<file path="src/rtl/seq_det_prog.sv">
// seq_det_prog: run-time programmable N-bit serial sequence detector with a registered Moore flag.
// Define SEQ_DET_PROG_COUNT_EN to build the saturating match counter; otherwise det_cnt is tied to 0.
module seq_det_prog #(
    parameter int           N        = 3,
    parameter bit           OVERLAP  = 1'b1,
    parameter logic [N-1:0] PAT_INIT = N'(3'b101),
    parameter int           CW       = 8
) (
    input  logic          clk,
    input  logic          rst,
    input  logic          inp,
    input  logic          in_valid,
    input  logic          load,
    input  logic [N-1:0]  pattern,
    output logic          det,
    output logic [CW-1:0] det_cnt
);
    localparam int            FW        = $clog2(N + 1);
    localparam logic [FW-1:0] FILL_FULL = FW'(N);
    localparam logic [FW-1:0] FILL_LAST = FW'(N - 1);

    if (N < 2 || N > 16) begin : g_bad_n
        $error("seq_det_prog: N must be in 2..16");
    end

    logic [N-1:0]  pat_r;
    logic [N-1:0]  hist;
    logic [FW-1:0] fill;

    logic [N-1:0]  hist_d;
    logic [FW-1:0] fill_d;
    logic          det_d;
    logic          accept;
    logic          match;
    logic [N-1:0]  shifted;

    // Load wins over the data strobe, so a coincident bit is simply dropped.
    assign accept  = in_valid & ~load;
    assign shifted = {hist[N-2:0], inp};
    assign match   = accept && (shifted == pat_r) && (fill >= FILL_LAST);

    // NOTE: every always_comb output gets a default first so no path leaves it unassigned (no latch).
    always_comb begin
        hist_d = hist;
        fill_d = fill;
        det_d  = det;
        if (load) begin
            hist_d = '0;
            fill_d = '0;
            det_d  = 1'b0;
        end else if (accept) begin
            det_d = match;
            if (match && !OVERLAP) begin
                hist_d = '0;
                fill_d = '0;
            end else begin
                hist_d = shifted;
                fill_d = (fill == FILL_FULL) ? fill : fill + 1'b1;
            end
        end
    end

    // NOTE: sequential state uses non-blocking assignments so all registers update from pre-edge values.
    always_ff @(posedge clk or negedge rst) begin
        if (!rst) begin
            pat_r <= PAT_INIT;
            hist  <= '0;
            fill  <= '0;
            det   <= 1'b0;
        end else begin
            if (load) begin
                pat_r <= pattern;
            end
            hist <= hist_d;
            fill <= fill_d;
            det  <= det_d;
        end
    end

`ifdef SEQ_DET_PROG_COUNT_EN
    logic [CW-1:0] cnt_r;

    always_ff @(posedge clk or negedge rst) begin
        if (!rst) begin
            cnt_r <= '0;
        end else if (load) begin
            cnt_r <= '0;
        end else if (match && (cnt_r != {CW{1'b1}})) begin
            cnt_r <= cnt_r + 1'b1;
        end
    end

    assign det_cnt = cnt_r;
`else
    assign det_cnt = '0;
`endif

    // A raised flag always reflects the history left behind by the matching bit.
    if (OVERLAP) begin : g_chk_overlap
        a_det_hist : assert property (@(posedge clk) disable iff (!rst)
            det |-> (hist == pat_r && fill == FILL_FULL));
    end else begin : g_chk_nonoverlap
        a_det_hist : assert property (@(posedge clk) disable iff (!rst)
            det |-> (hist == '0 && fill == '0));
    end

    a_fill_range : assert property (@(posedge clk) disable iff (!rst) fill <= FILL_FULL);

endmodule

</file>
<file path="config.mk">
export PLATFORM = asap7
export DESIGN_NAME = seq_det_prog
export DESIGN_NICKNAME = d
export VERILOG_FILES = /design/src/rtl/seq_det_prog.sv
export SDC_FILE = /design/constraint.sdc
export NUM_CORES = 1
export LEC_CHECK = 0
export BUFFER_PORTS_ARGS = -buffer_cell BUFx3_ASAP7_75t_R
export CAP_MARGIN = 30
export CELL_PAD_IN_SITES_DETAIL_PLACEMENT = 1
export CELL_PAD_IN_SITES_GLOBAL_PLACEMENT = 2
export CORE_ASPECT_RATIO = 1.4
export CORE_MARGIN = 1.2
export CORE_UTILIZATION = 27
export CORNER = BC
export DETAILED_ROUTE_END_ITERATION = 12
export PLACE_DENSITY = 0.73
export SETUP_SLACK_MARGIN = 20.0
export SLEW_MARGIN = 0
export SYNTH_ARGS = -nofsm -noshare
export SYNTH_HDL_FRONTEND = slang
export SYNTH_SLANG_ARGS = --single-unit
</file>
<file path="constraint.sdc">
# times in ps, capacitances in fF
create_clock -name clk -period 130 [get_ports clk]
set_input_delay 26 -clock clk [delete_from_list [all_inputs] [get_ports clk]]
set_output_delay 26 -clock clk [all_outputs]
set_load 10 [all_outputs]
</file>
<file path="asap7_excerpts/config.mk">
# Excerpt of asap7/config.mk
# The design's config.mk overrides what is set with ?=.
export DONT_USE_CELLS          = *x1p*_ASAP7* *xp*_ASAP7*
export DONT_USE_CELLS          += SDF* ICG*
export IO_PLACER_H             ?= M4
export IO_PLACER_V             ?= M5
export MIN_ROUTING_LAYER       ?= M2
export MIN_CLK_ROUTING_LAYER   ?= M4
export MAX_ROUTING_LAYER       ?= M7
</file>
<file path="asap7_excerpts/tech.lef">
# Excerpt of asap7/lef/asap7_tech_1x_201209.lef
LAYER M1
  TYPE ROUTING ;
  DIRECTION VERTICAL ;
  PITCH 0.036 ;
  WIDTH 0.018 ;
END M1
LAYER M2
  TYPE ROUTING ;
  DIRECTION HORIZONTAL ;
  WIDTH 0.018 ;
  PITCH 0.045 0.036 ;
END M2
LAYER M3
  TYPE ROUTING ;
  DIRECTION VERTICAL ;
  PITCH 0.036 ;
  WIDTH 0.018 ;
END M3
LAYER M4
  TYPE ROUTING ;
  DIRECTION HORIZONTAL ;
  PITCH 0.048 ;
  WIDTH 0.024 ;
END M4
LAYER M5
  TYPE ROUTING ;
  DIRECTION VERTICAL ;
  PITCH 0.048 ;
  WIDTH 0.024 ;
END M5
LAYER M6
  TYPE ROUTING ;
  DIRECTION HORIZONTAL ;
  PITCH 0.064 ;
  WIDTH 0.032 ;
END M6
LAYER M7
  TYPE ROUTING ;
  DIRECTION VERTICAL ;
  PITCH 0.064 ;
  WIDTH 0.032 ;
  TYPE ROUTING ;
  DIRECTION VERTICAL ;
END M7
# Excerpt of asap7/lef/asap7sc7p5t_28_R_1x_220121a.lef
SITE asap7sc7p5t
  CLASS CORE ;
  SIZE 0.054 BY 0.270 ;
END asap7sc7p5t
</file>
<file path="asap7_excerpts/setRC.tcl">
# Excerpt of asap7/setRC.tcl
# kohm/um and fF/um, for estimates until the routed wires are extracted.
set_layer_rc -layer M2 -resistance 4.62311E-02 -capacitance 1.84542E-01
set_layer_rc -layer M3 -resistance 3.63251E-02 -capacitance 1.53955E-01
set_layer_rc -layer M4 -resistance 2.03083E-02 -capacitance 1.89434E-01
set_layer_rc -layer M5 -resistance 1.93005E-02 -capacitance 1.71593E-01
set_layer_rc -layer M6 -resistance 1.18619E-02 -capacitance 1.76146E-01
set_layer_rc -layer M7 -resistance 1.25311E-02 -capacitance 1.47030E-01
set_wire_rc -signal -resistance 3.23151E-02 -capacitance 1.73323E-01
set_wire_rc -clock -resistance 5.13971E-02 -capacitance 1.44549E-01
</file>
<file path="asap7_excerpts/cells.lib">
/* Excerpt of the cell library that the flow read, with its values unchanged. It holds, for a
   selection of cell families, the type with the most instances after synthesis (run 1). It also
   covers part of the worst setup path after layout (run 1). Some of that path's arcs have their
   delay table, with only the index points near the path's slews and loads. Where several tables fit
   an arc's edges, the slowest sets its delay; tables that set no delay on this path are left out.
   The other tables are samples, cut to their first index points. Units and nominal conditions, the
   same in each file, are given once. Everything else is left out. */
/* asap7/lib/NLDM/asap7sc7p5t_AO_RVT_FF_nldm_211120.lib.gz */
library (asap7sc7p5t_AO_RVT_FF_nldm_211120) {
  delay_model : table_lookup;
  capacitive_load_unit (1,ff);
  leakage_power_unit : "1pW";
  time_unit : "1ps";
  voltage_unit : "1V";
  nom_temperature : 0;
  nom_voltage : 0.77;
  operating_conditions (PVT_0P77V_0C) {
    process : 1;
    temperature : 0;
    voltage : 0.77;
  }
  lu_table_template (delay_template_7x7_x1) {
    variable_1 : input_net_transition;
    variable_2 : total_output_net_capacitance;
  }
  cell (AOI21x1_ASAP7_75t_R) {
    area : 0.11664;
    pin (Y) {
      direction : output;
      function : "(!A1 * !B) + (!A2 * !B)";
      timing () {
        related_pin : "A1";
        timing_sense : negative_unate;
        timing_type : combinational;
        cell_rise (delay_template_7x7_x1) {
          index_1 ("5, 10, 20, 40");
          index_2 ("0.72, 1.44");
          values ( \
            "7.00437, 8.97875", \
            "8.06032, 10.0689", \
            "9.52115, 11.8893", \
            "11.7436, 14.5985" \
          );
        }
      }
    }
    pin (A1) {
      direction : input;
      capacitance : 1.23979;
    }
    pin (A2) {
      direction : input;
      capacitance : 1.08977;
    }
    pin (B) {
      direction : input;
      capacitance : 1.24162;
    }
  }
}
/* asap7/lib/NLDM/asap7sc7p5t_INVBUF_RVT_FF_nldm_220122.lib.gz */
library (asap7sc7p5t_INVBUF_RVT_FF_nldm_211120) {
  cell (BUFx2_ASAP7_75t_R) {
    area : 0.0729;
    leakage_power () {
      value : 86.9786;
    }
    pin (Y) {
      direction : output;
      function : "A";
    }
    pin (A) {
      direction : input;
      capacitance : 0.577042;
    }
  }
  cell (INVx1_ASAP7_75t_R) {
    area : 0.04374;
    leakage_power () {
      value : 32.6162;
    }
    pin (Y) {
      direction : output;
      function : "!A";
    }
    pin (A) {
      direction : input;
      capacitance : 0.683716;
    }
  }
}
/* asap7/lib/NLDM/asap7sc7p5t_OA_RVT_FF_nldm_211120.lib.gz */
library (asap7sc7p5t_OA_RVT_FF_nldm_211120) {
  cell (OA211x2_ASAP7_75t_R) {
    area : 0.11664;
    leakage_power () {
      value : 109.87;
    }
    pin (Y) {
      direction : output;
      function : "(A1 * B * C) + (A2 * B * C)";
    }
    pin (A1) {
      direction : input;
      capacitance : 0.541166;
    }
    pin (A2) {
      direction : input;
      capacitance : 0.570419;
    }
    pin (B) {
      direction : input;
      capacitance : 0.437017;
    }
    pin (C) {
      direction : input;
      capacitance : 0.447261;
    }
  }
}
/* asap7/lib/NLDM/asap7sc7p5t_SIMPLE_RVT_FF_nldm_211120.lib.gz */
library (asap7sc7p5t_SIMPLE_RVT_FF_nldm_250407) {
  lu_table_template (delay_template_7x7) {
    variable_1 : input_net_transition;
    variable_2 : total_output_net_capacitance;
  }
  cell (NOR2x1_ASAP7_75t_R) {
    area : 0.08748;
    cell_leakage_power : 45.8729;
    leakage_power () {
      value : 45.8729;
    }
    pin (Y) {
      direction : output;
      function : "(!A * !B)";
    }
    pin (A) {
      direction : input;
      capacitance : 1.08944;
    }
    pin (B) {
      direction : input;
      capacitance : 1.10419;
    }
  }
  cell (OR5x1_ASAP7_75t_R) {
    area : 0.11664;
    pin (Y) {
      direction : output;
      function : "(A) + (B) + (C) + (D) + (E)";
      timing () {
        related_pin : "D";
        timing_sense : positive_unate;
        timing_type : combinational;
        cell_fall (delay_template_7x7) {
          index_1 ("10, 20");
          index_2 ("0.72, 1.44, 2.88");
          values ( \
            "31.9488, 35.1254, 40.2692", \
            "33.6021, 36.7786, 41.9195" \
          );
        }
      }
    }
    pin (A) {
      direction : input;
      capacitance : 0.56734;
    }
    pin (B) {
      direction : input;
      capacitance : 0.522478;
    }
    pin (C) {
      direction : input;
      capacitance : 0.520474;
    }
    pin (D) {
      direction : input;
      capacitance : 0.52088;
    }
    pin (E) {
      direction : input;
      capacitance : 0.561649;
    }
  }
  cell (XOR2x1_ASAP7_75t_R) {
    area : 0.17496;
    pin (Y) {
      direction : output;
      function : "(A * !B) + (!A * B)";
      timing () {
        related_pin : "A";
        timing_sense : positive_unate;
        timing_type : combinational;
        when : "!B";
        cell_fall (delay_template_7x7) {
          index_1 ("20, 40");
          index_2 ("0.72, 1.44");
          values ( \
            "19.4802, 20.9008", \
            "22.9489, 24.433" \
          );
        }
      }
    }
    pin (A) {
      direction : input;
      capacitance : 1.70045;
    }
    pin (B) {
      direction : input;
      capacitance : 1.69692;
    }
  }
}
/* asap7/lib/NLDM/asap7sc7p5t_SEQ_RVT_FF_nldm_220123.lib */
library (asap7sc7p5t_SEQ_RVT_FF_nldm_220123) {
  lu_table_template (delay_template_7x7) {
    variable_1 : input_net_transition;
    variable_2 : total_output_net_capacitance;
  }
  power_lut_template (passive_power_template_7x1) {
    variable_1 : input_transition_time;
  }
  cell (DFFASRHQNx1_ASAP7_75t_R) {
    area : 0.37908;
    leakage_power () {
      value : 190.671;
    }
    pin (QN) {
      direction : output;
      function : "IQN";
      timing () {
        related_pin : "CLK";
        timing_sense : non_unate;
        timing_type : rising_edge;
        cell_fall (delay_template_7x7) {
          index_1 ("5, 10, 20, 40");
          index_2 ("1.44, 2.88");
          values ( \
            "40.4407, 46.7566", \
            "41.9779, 48.2945", \
            "44.7739, 51.0991", \
            "48.9207, 55.2367" \
          );
        }
      }
    }
    pin (CLK) {
      direction : input;
      capacitance : 0.503152;
      internal_power () {
        when : "(!D * !RESETN * !SETN * !QN)";
        rise_power (passive_power_template_7x1) {
          index_1 ("5, 10, 20");
          values ( \
            "0.3345, 0.32966, 0.324972" \
          );
        }
      }
    }
    pin (D) {
      direction : input;
      capacitance : 0.623429;
    }
    pin (RESETN) {
      direction : input;
      capacitance : 0.802909;
    }
    pin (SETN) {
      direction : input;
      capacitance : 1.16446;
    }
    ff (IQN,IQNN) {
      clear : "!SETN";
      clocked_on : "CLK";
      next_state : "!D";
      preset : "!RESETN";
    }
  }
}
</file>
# Cells and area after synthesis (run 1), for the excerpt's cell types
# synth_cells_by_type
cell_type	count	area_um2
BUFx2	9	0.656
DFFASRHQNx1	8	3.033
INVx1	6	0.262
NOR2x1	4	0.350
OA211x2	3	0.350
XOR2x1	1	0.175
AOI21x1	1	0.117
OR5x1	1	0.117
other types (9)	12	1.137
all cells	45	6.196

# Cell delays on the worst setup path of the routed design (run 1)
# Loads are pin plus wire capacitance. Wire resistance can move a delay away from a plain table lookup.
# layout_launch
path_type	register -> register
launch_clock_arrival_ps	27.1
# layout_path_arcs
cell_type	arc	edges	wire_delay_in_ps	input_transition_ps	fanout	load_cap_fF	cell_delay_ps
DFFASRHQNx1	CLK -> QN	rise -> fall	0.0	10.9	2	2.51	46.8
XOR2x1	A -> Y	fall -> fall	0.2	25.3	1	0.58	20.1
OR5x1	D -> Y	fall -> fall	0.0	11.7	1	1.32	34.8
AOI21x1	A1 -> Y	fall -> rise	0.2	14.7	1	0.77	8.9
# layout_path_end
t_arrival_ps	138.2
t_required_ps	143.0
slack_ps	4.8

==> results.json, run 1 <==
{
  "route.m3.wl_um": 50,
  "clkLatencyLatePin_ps": 27,
  "status": "completed",
  "detail_route.wl_per_cell_um": 1.05,
  "synth_seq_cells": 8,
  "dieArea_um2": 52.0,
  "report.final.slew_viol_count": 0,
  "final_core_util_pct": 39.6,
  "drtPass1Iterations": 1,
  "timing.reg2reg.worst_path_depth": 3,
  "grt_pass1_wl_um": 189,
  "startpoint_type": "register",
  "via_count_of_the_first_global_routing_pass": 437,
  "ctsLongestPathBuffers": 2,
  "floorplan.die.width_um": 6.45,
  "critPathBufInv": 0,
  "cts_h_tree_depth": 1,
  "average_via_count_per_standard_cell": 3.89,
  "grt_remaining_overflow": 0,
  "cpMaxStageDelayCell": "DFFASRHQNx1_ASAP7_75t_R",
  "gpl.final_weighted_congestion": 0.447,
  "data_required_time_of_the_worst_path_ps": 143,
  "clock_tree.root_cell": "BUFx2_ASAP7_75t_R",
  "worst_slew_margin_rel_pct": 91.3,
  "critical_path.reg2reg.startpoint": "hist[0]",
  "route.final.wire_length_um": 109,
  "leakagePower_nw": 3.47,
  "ys_types": 17,
  "hold_class": "in -> async",
  "setup_viol_count_final": 0,
  "layout-drive-gt1-share_pct": 31.3,
  "syn-mean-instance-area_um2": 0.138,
  "detailed_place_hpwl_um": 89.7,
  "critical_path_arrival_ps": 138,
  "setup_repair_after_global_routing_missed_its_margin": "yes",
  "r2r_setup_slack_ps": 5,
  "fp.coreArea_um2": 21.6,
  "final_hold_viol_count": 0,
  "detailroute.wirelength.m4_um": 13,
  "finalClockSkew_ps": 1.23,
  "power.density_mw_per_mm2": 23200,
  "critPathMaxStageDelay_ps": 47,
  "postRouteAntennaNets": 0,
  "clock_tree_from_tritoncts": "built",
  "i_o_buffers": 8,
  "number_of_nets_in_the_layout": 74,
  "tightest_slew_ps": 27.9,
  "wl_on_m2_um": 37,
  "gr-max-usage-layer": "M3",
  "postSynthCellCount": 45,
  "antenna_cells": 0,
  "m2_grt_util_pct": 5.18,
  "fin_crit_sh_pct": 96.3,
  "gr-usage-all-layers_pct": 3.00,
  "vertical_die_dimension_um": 8.07,
  "global_route.usage.m3_pct": 5.32,
  "crit_family": "flip-flops",
  "grt_util_m4_pct": 2.18,
  "critPathMaxFanout": 2,
  "areaGrowthSynthToFinish_pct": 37.9,
  "synth_seq_area_share_pct": 48.9,
  "drt_first_iter_violations": 0,
  "synth_area_um2": 6.20,
  "route.vias.total": 405,
  "clock.fmax_mhz": 7990,
  "pin_count_of_the_biggest_net_entering_global_routing": 10,
  "cts_num_sinks": 8,
  "tritoncts.num_buffers": 3,
  "initial_utilization_pct": 28.7,
  "clk_pin_slew_worst_paths_ps": 11,
  "finalHoldWorstSlack_ps": 3.91,
  "ys_warn_count": 1,
  "cp-end-kind": "register",
  "worstPathCellList": "XOR2x1 > OR5x1 > AOI21x1",
  "sum_of_negative_setup_slack_ps": 0,
  "preCtsSetupSlack_ps": 5.68,
  "design.portCount": 17,
  "drcViolationCount": 0,
  "floorplan.rows": 20,
  "vdd.ir_drop.worst_mv": 5.06,
  "finalCriticalPeriod_ps": 125,
  "timing.setup.critical_path_class": "reg -> reg",
  "drv_cap": 0,
  "rr_endpoint": "det",
  "post-route-worst-setup-slack_ps": 4.81
}
## cell usage in the layout (no fill, tap or decap), types with 2 or more instances in the layout
| cell type | Yosys | layout |
|---|---|---|
| OA211x2_ASAP7_75t_R | 3 | 3 |
| TIELOx1_ASAP7_75t_R | 1 | 8 |
| BUFx3_ASAP7_75t_R | 0 | 9 |
| INVx1_ASAP7_75t_R | 6 | 6 |
| NAND2x1_ASAP7_75t_R | 2 | 2 |
| BUFx2_ASAP7_75t_R | 9 | 4 |
| NOR2x1_ASAP7_75t_R | 4 | 4 |
| TIEHIx1_ASAP7_75t_R | 1 | 8 |
| AO21x1_ASAP7_75t_R | 3 | 3 |
| DFFASRHQNx1_ASAP7_75t_R | 8 | 8 |
## power breakdown
| part | leakage, nW | internal, W | switching, W | total (W) |
|---|---|---|---|---|
| logic | 2.46 | 0.0000228 | 0.0000353 | 0.0000582 |
| clock network | 0.130 | 0.0000308 | 0.0000296 | 0.0000605 |
| registers | 0.881 | 0.0000733 | 0.00000602 | 0.0000793 |
## cell usage after synthesis
cell	n	share of area (%)
DFFASRHQNx1_ASAP7_75t_R	8	49
NAND2x1_ASAP7_75t_R	2	2.8
XOR2x1_ASAP7_75t_R	1	2.8
OR5x1_ASAP7_75t_R	1	1.9
BUFx2_ASAP7_75t_R	9	11
OA211x2_ASAP7_75t_R	3	5.6
OA21x2_ASAP7_75t_R	1	1.6
XOR2x2_ASAP7_75t_R	1	2.6
TIEHIx1_ASAP7_75t_R	1	0.71
INVx1_ASAP7_75t_R	6	4.2
OR2x2_ASAP7_75t_R	1	1.4
AO21x1_ASAP7_75t_R	3	4.2
OR3x1_ASAP7_75t_R	1	1.4
NOR2x1_ASAP7_75t_R	4	5.6
AOI21x1_ASAP7_75t_R	1	1.9
TIELOx1_ASAP7_75t_R	1	0.71
XNOR2x1_ASAP7_75t_R	1	2.8
## repair_timing
| item | CTS | global route |
|---|---|---|
| setup buffers | 0 | 0 |
| hold endpoints to repair | 8 | 0 |
| pin swaps | 1 | 1 |
| setup endpoints to repair | 2 | 3 |
| hold buffers | 1 | 0 |
| gates resized for setup | 2 | 0 |
## cells by family (layout without fill, tap and decap cells)
| family | after synthesis | after routing | share of synthesized area [%] |
|---|---|---|---|
| AOI/OAI and AO/OA | 8 | 8 | 13.4 |
| xor gates and xnor gates | 3 | 3 | 8.24 |
| buffers and inverters | 15 | 20 | 14.8 |
| DFF | 8 | 8 | 48.9 |
| other | 2 | 16 | 1.41 |
| and+or+nand+nor | 9 | 9 | 13.2 |
## area by class of cell
cell class                      instances  area, µm²
Timing Repair Buffer                   11       1.01
Multi-Input combinational cell         20       2.16
Tap cell                               40       1.17
Fill cell                             144       13.0
Tie cell                               16      0.700
Sequential cell                         8       3.03
Clock buffer                            3      0.219
Inverter                                6      0.262
## metrics by stage
stage,cells,cell area (µm²),power (W)
after floorplan,59,6.81,0.000129
after global placement,100,8.19,0.000138
after detailed placement,100,8.19,0.000138
after CTS,104,8.54,0.000199
after global routing,104,8.54,0.000207
final,104,8.54,0.000198
## metal layers
layer / vias up / part of all wire [%]
M1: 153 / -
M5: 0 / 6.4
M6: 0 / 0
M4: 11 / 12
M3: 25 / 46
M7: - / 0
M2: 216 / 34
## flip-flops by register name, summed over array words and instances (netlist names)
signal / cells
det: 1
fill: 2
pat_r: 3
hist: 2
## how the worst max path moves through the flow
stage,end,slack [ps],cells after the start,startpoint
after detailed placement,det,6,3,pat_r[1]
after global routing,det,0.3,2,det
after floorplan,det,2,3,hist[0]
final,det,5,3,hist[0]
after CTS,det,5,3,hist[0]
after global placement,det,7,3,hist[0]
(Power assumes the default switching activity.)
==> run 2, diff against run 1 <==
Settings changed: CORE_UTILIZATION 27 to 25, PLACE_DENSITY 0.73 to 0.68.
==> run 2 against run 1 <==
  * Global-route usage decreased by 0.079 points
  * Cell area grew 0.68%
  * Combinational power is essentially flat
  * Worst setup slack got worse by 0.20 ps
==> results.json, run 2 (synthesized netlist as in run 1, its figures left out) <==
{
  "grt_remaining_overflow": 0,
  "route.vias.total": 402,
  "route.final.wire_length_um": 111,
  "drt_first_iter_violations": 0,
  "hold_class": "in -> async",
  "design.portCount": 17,
  "sum_of_negative_setup_slack_ps": 0,
  "number_of_nets_in_the_layout": 74,
  "detail_route.wl_per_cell_um": 1.05,
  "number_of_flip_flops_under_the_largest_register_name": 3,
  "p_total_w": 0.000199,
  "fin_crit_sh_pct": 96.5,
  "i_o_buffers": 8,
  "leakagePower_nw": 3.47,
  "vertical_die_dimension_um": 8.29,
  "vdd.ir_drop.worst_mv": 4.82,
  "postRouteAntennaNets": 0,
  "power.density_mw_per_mm2": 23200,
  "ctsLongestPathBuffers": 2,
  "floorplan.rows": 21,
  "via_count_of_the_first_global_routing_pass": 428,
  "worst_slew_margin_rel_pct": 91.4,
  "leading_cell_type_in_the_layout_fill_and_taps_excluded": "BUFx3_ASAP7_75t_R",
  "timing.setup.critical_path_class": "reg -> out",
  "cp-end-kind": "output port",
  "clk_pin_slew_worst_paths_ps": 12,
  "detailed_place_hpwl_um": 92.4,
  "floorplan.die.width_um": 6.61,
  "largest-register": "pat_r",
  "gpl.final_weighted_congestion": 0.447,
  "fillerInstances": 159,
  "critPathBufInv": 2,
  "initial_utilization_pct": 26.3,
  "setup_viol_count_final": 0,
  "dieArea_um2": 54.8,
  "final_hold_viol_count": 0,
  "finalCriticalPeriod_ps": 125,
  "setup_repair_after_global_routing_missed_its_margin": "yes",
  "drcViolationCount": 0,
  "critPathMaxFanout": 2,
  "gr-usage-all-layers_pct": 2.92,
  "average_via_count_per_standard_cell": 3.79,
  "critPathMaxStageDelay_ps": 42,
  "top_regs": "pat_r: 3 flops, fill: 2 flops, hist: 2 flops",
  "status": "completed",
  "grt_pass1_wl_um": 187,
  "areaGrowthSynthToFinish_pct": 38.8,
  "r2r_setup_slack_ps": 6,
  "fp.coreArea_um2": 23.6,
  "mostFrequentLayoutCells": "BUFx3_ASAP7_75t_R (9), TIELOx1_ASAP7_75t_R (8), DFFASRHQNx1_ASAP7_75t_R (8), TIEHIx1_ASAP7_75t_R (8), INVx1_ASAP7_75t_R (6)",
  "clock_tree_from_tritoncts": "built",
  "clkLatencyLatePin_ps": 27,
  "finalClockSkew_ps": 0.749,
  "worstPathCellList": "INVx1 > BUFx6f",
  "report.final.slew_viol_count": 0,
  "clock.fmax_mhz": 7980,
  "clock_tree.root_cell": "BUFx2_ASAP7_75t_R",
  "critical_path_arrival_ps": 99,
  "crit_family": "flip-flops",
  "pin_count_of_the_biggest_net_entering_global_routing": 10,
  "cts_h_tree_depth": 1,
  "drtPass1Iterations": 1,
  "tritoncts.num_buffers": 3,
  "multiInputGateArea_um2": 2.16,
  "startpoint_type": "register",
  "antenna_cells": 0,
  "cpMaxStageDelayCell": "DFFASRHQNx1_ASAP7_75t_R",
  "data_required_time_of_the_worst_path_ps": 104,
  "tightest_slew_ps": 27.6,
  "cts_num_sinks": 8,
  "ff_latch_area_um2": 3.03,
  "drv_cap": 0,
  "layout-drive-gt1-share_pct": 31.3
}
[run 2: cell counts in the layout (fill, tap and decap cells not counted)]
No cell type changed its count.
[run 2: layout make-up]
class	instances	share of cell area, %
multi-input cells	20	25.1
tie cells	16	8.14
well taps	42	14.2
clock buffers	3	2.54
inverters	6	3.05
flip-flops and latches	8	35.3
repair buffers	11	11.7
[run 2: per-stage QoR]
| step | worst slack [ps] | hold WS, ps | area [µm²] | utilization (%) | cells |
|---|---|---|---|---|---|
| floorplan | 2.17 | 0.208 | 6.81 | - | 59 |
| global placement | 7.06 | 27.6 | 8.25 | 35.0 | 102 |
| detailed placement | 5.98 | 27.6 | 8.25 | 35.0 | 102 |
| CTS | 3.68 | 3.14 | 8.60 | 36.5 | 106 |
| global route | 0.134 | 2.16 | 8.60 | 36.5 | 106 |
| finish | 4.61 | 3.38 | 8.60 | 36.5 | 106 |
[run 2: final timing paths]
path,startpoint,endpoint,cells after the start
max in group asynchronous,rst,pat_r[0],2
hold / removal,rst,hist[1],2
setup reg to reg,hist[0],det,3
hold reg to reg,det,det,2
setup / recovery,det,det,2
min in group clk,pattern[1],pat_r[1],2
[run 2: power breakdown]
part / internal, W / switching [W] / total, W
Sequential: 0.0000732 / 0.00000601 / 0.0000792
Clock: 0.0000309 / 0.0000310 / 0.0000619
Combinational: 0.0000229 / 0.0000354 / 0.0000583
[run 2: worst reg2reg max path, stage by stage, from the launching register on]
cell and delay, ps:
DFFASRHQNx1_ASAP7_75t_R 47, XOR2x1_ASAP7_75t_R 21, OR5x1_ASAP7_75t_R 35, AOI21x1_ASAP7_75t_R 9
[run 2: layer usage]
metal | wire length [µm] | vias to the layer above | GRT usage [%]
M7 | 0 | - | 0
M6 | 0 | 0 | 0
M5 | 14 | 0 | 3.03
M4 | 13 | 15 | 1.80
M3 | 49 | 34 | 5.15
M2 | 33 | 200 | 4.68
M1 | - | 153 | -
[run 2: timing repair]
item | CTS | global route
resized for setup | 2 | 0
endpoints found under the hold margin | 8 | 0
setup buffers | 0 | 0
hold buffers | 1 | 0
pin swaps | 1 | 3
setup endpoints to repair | 2 | 4
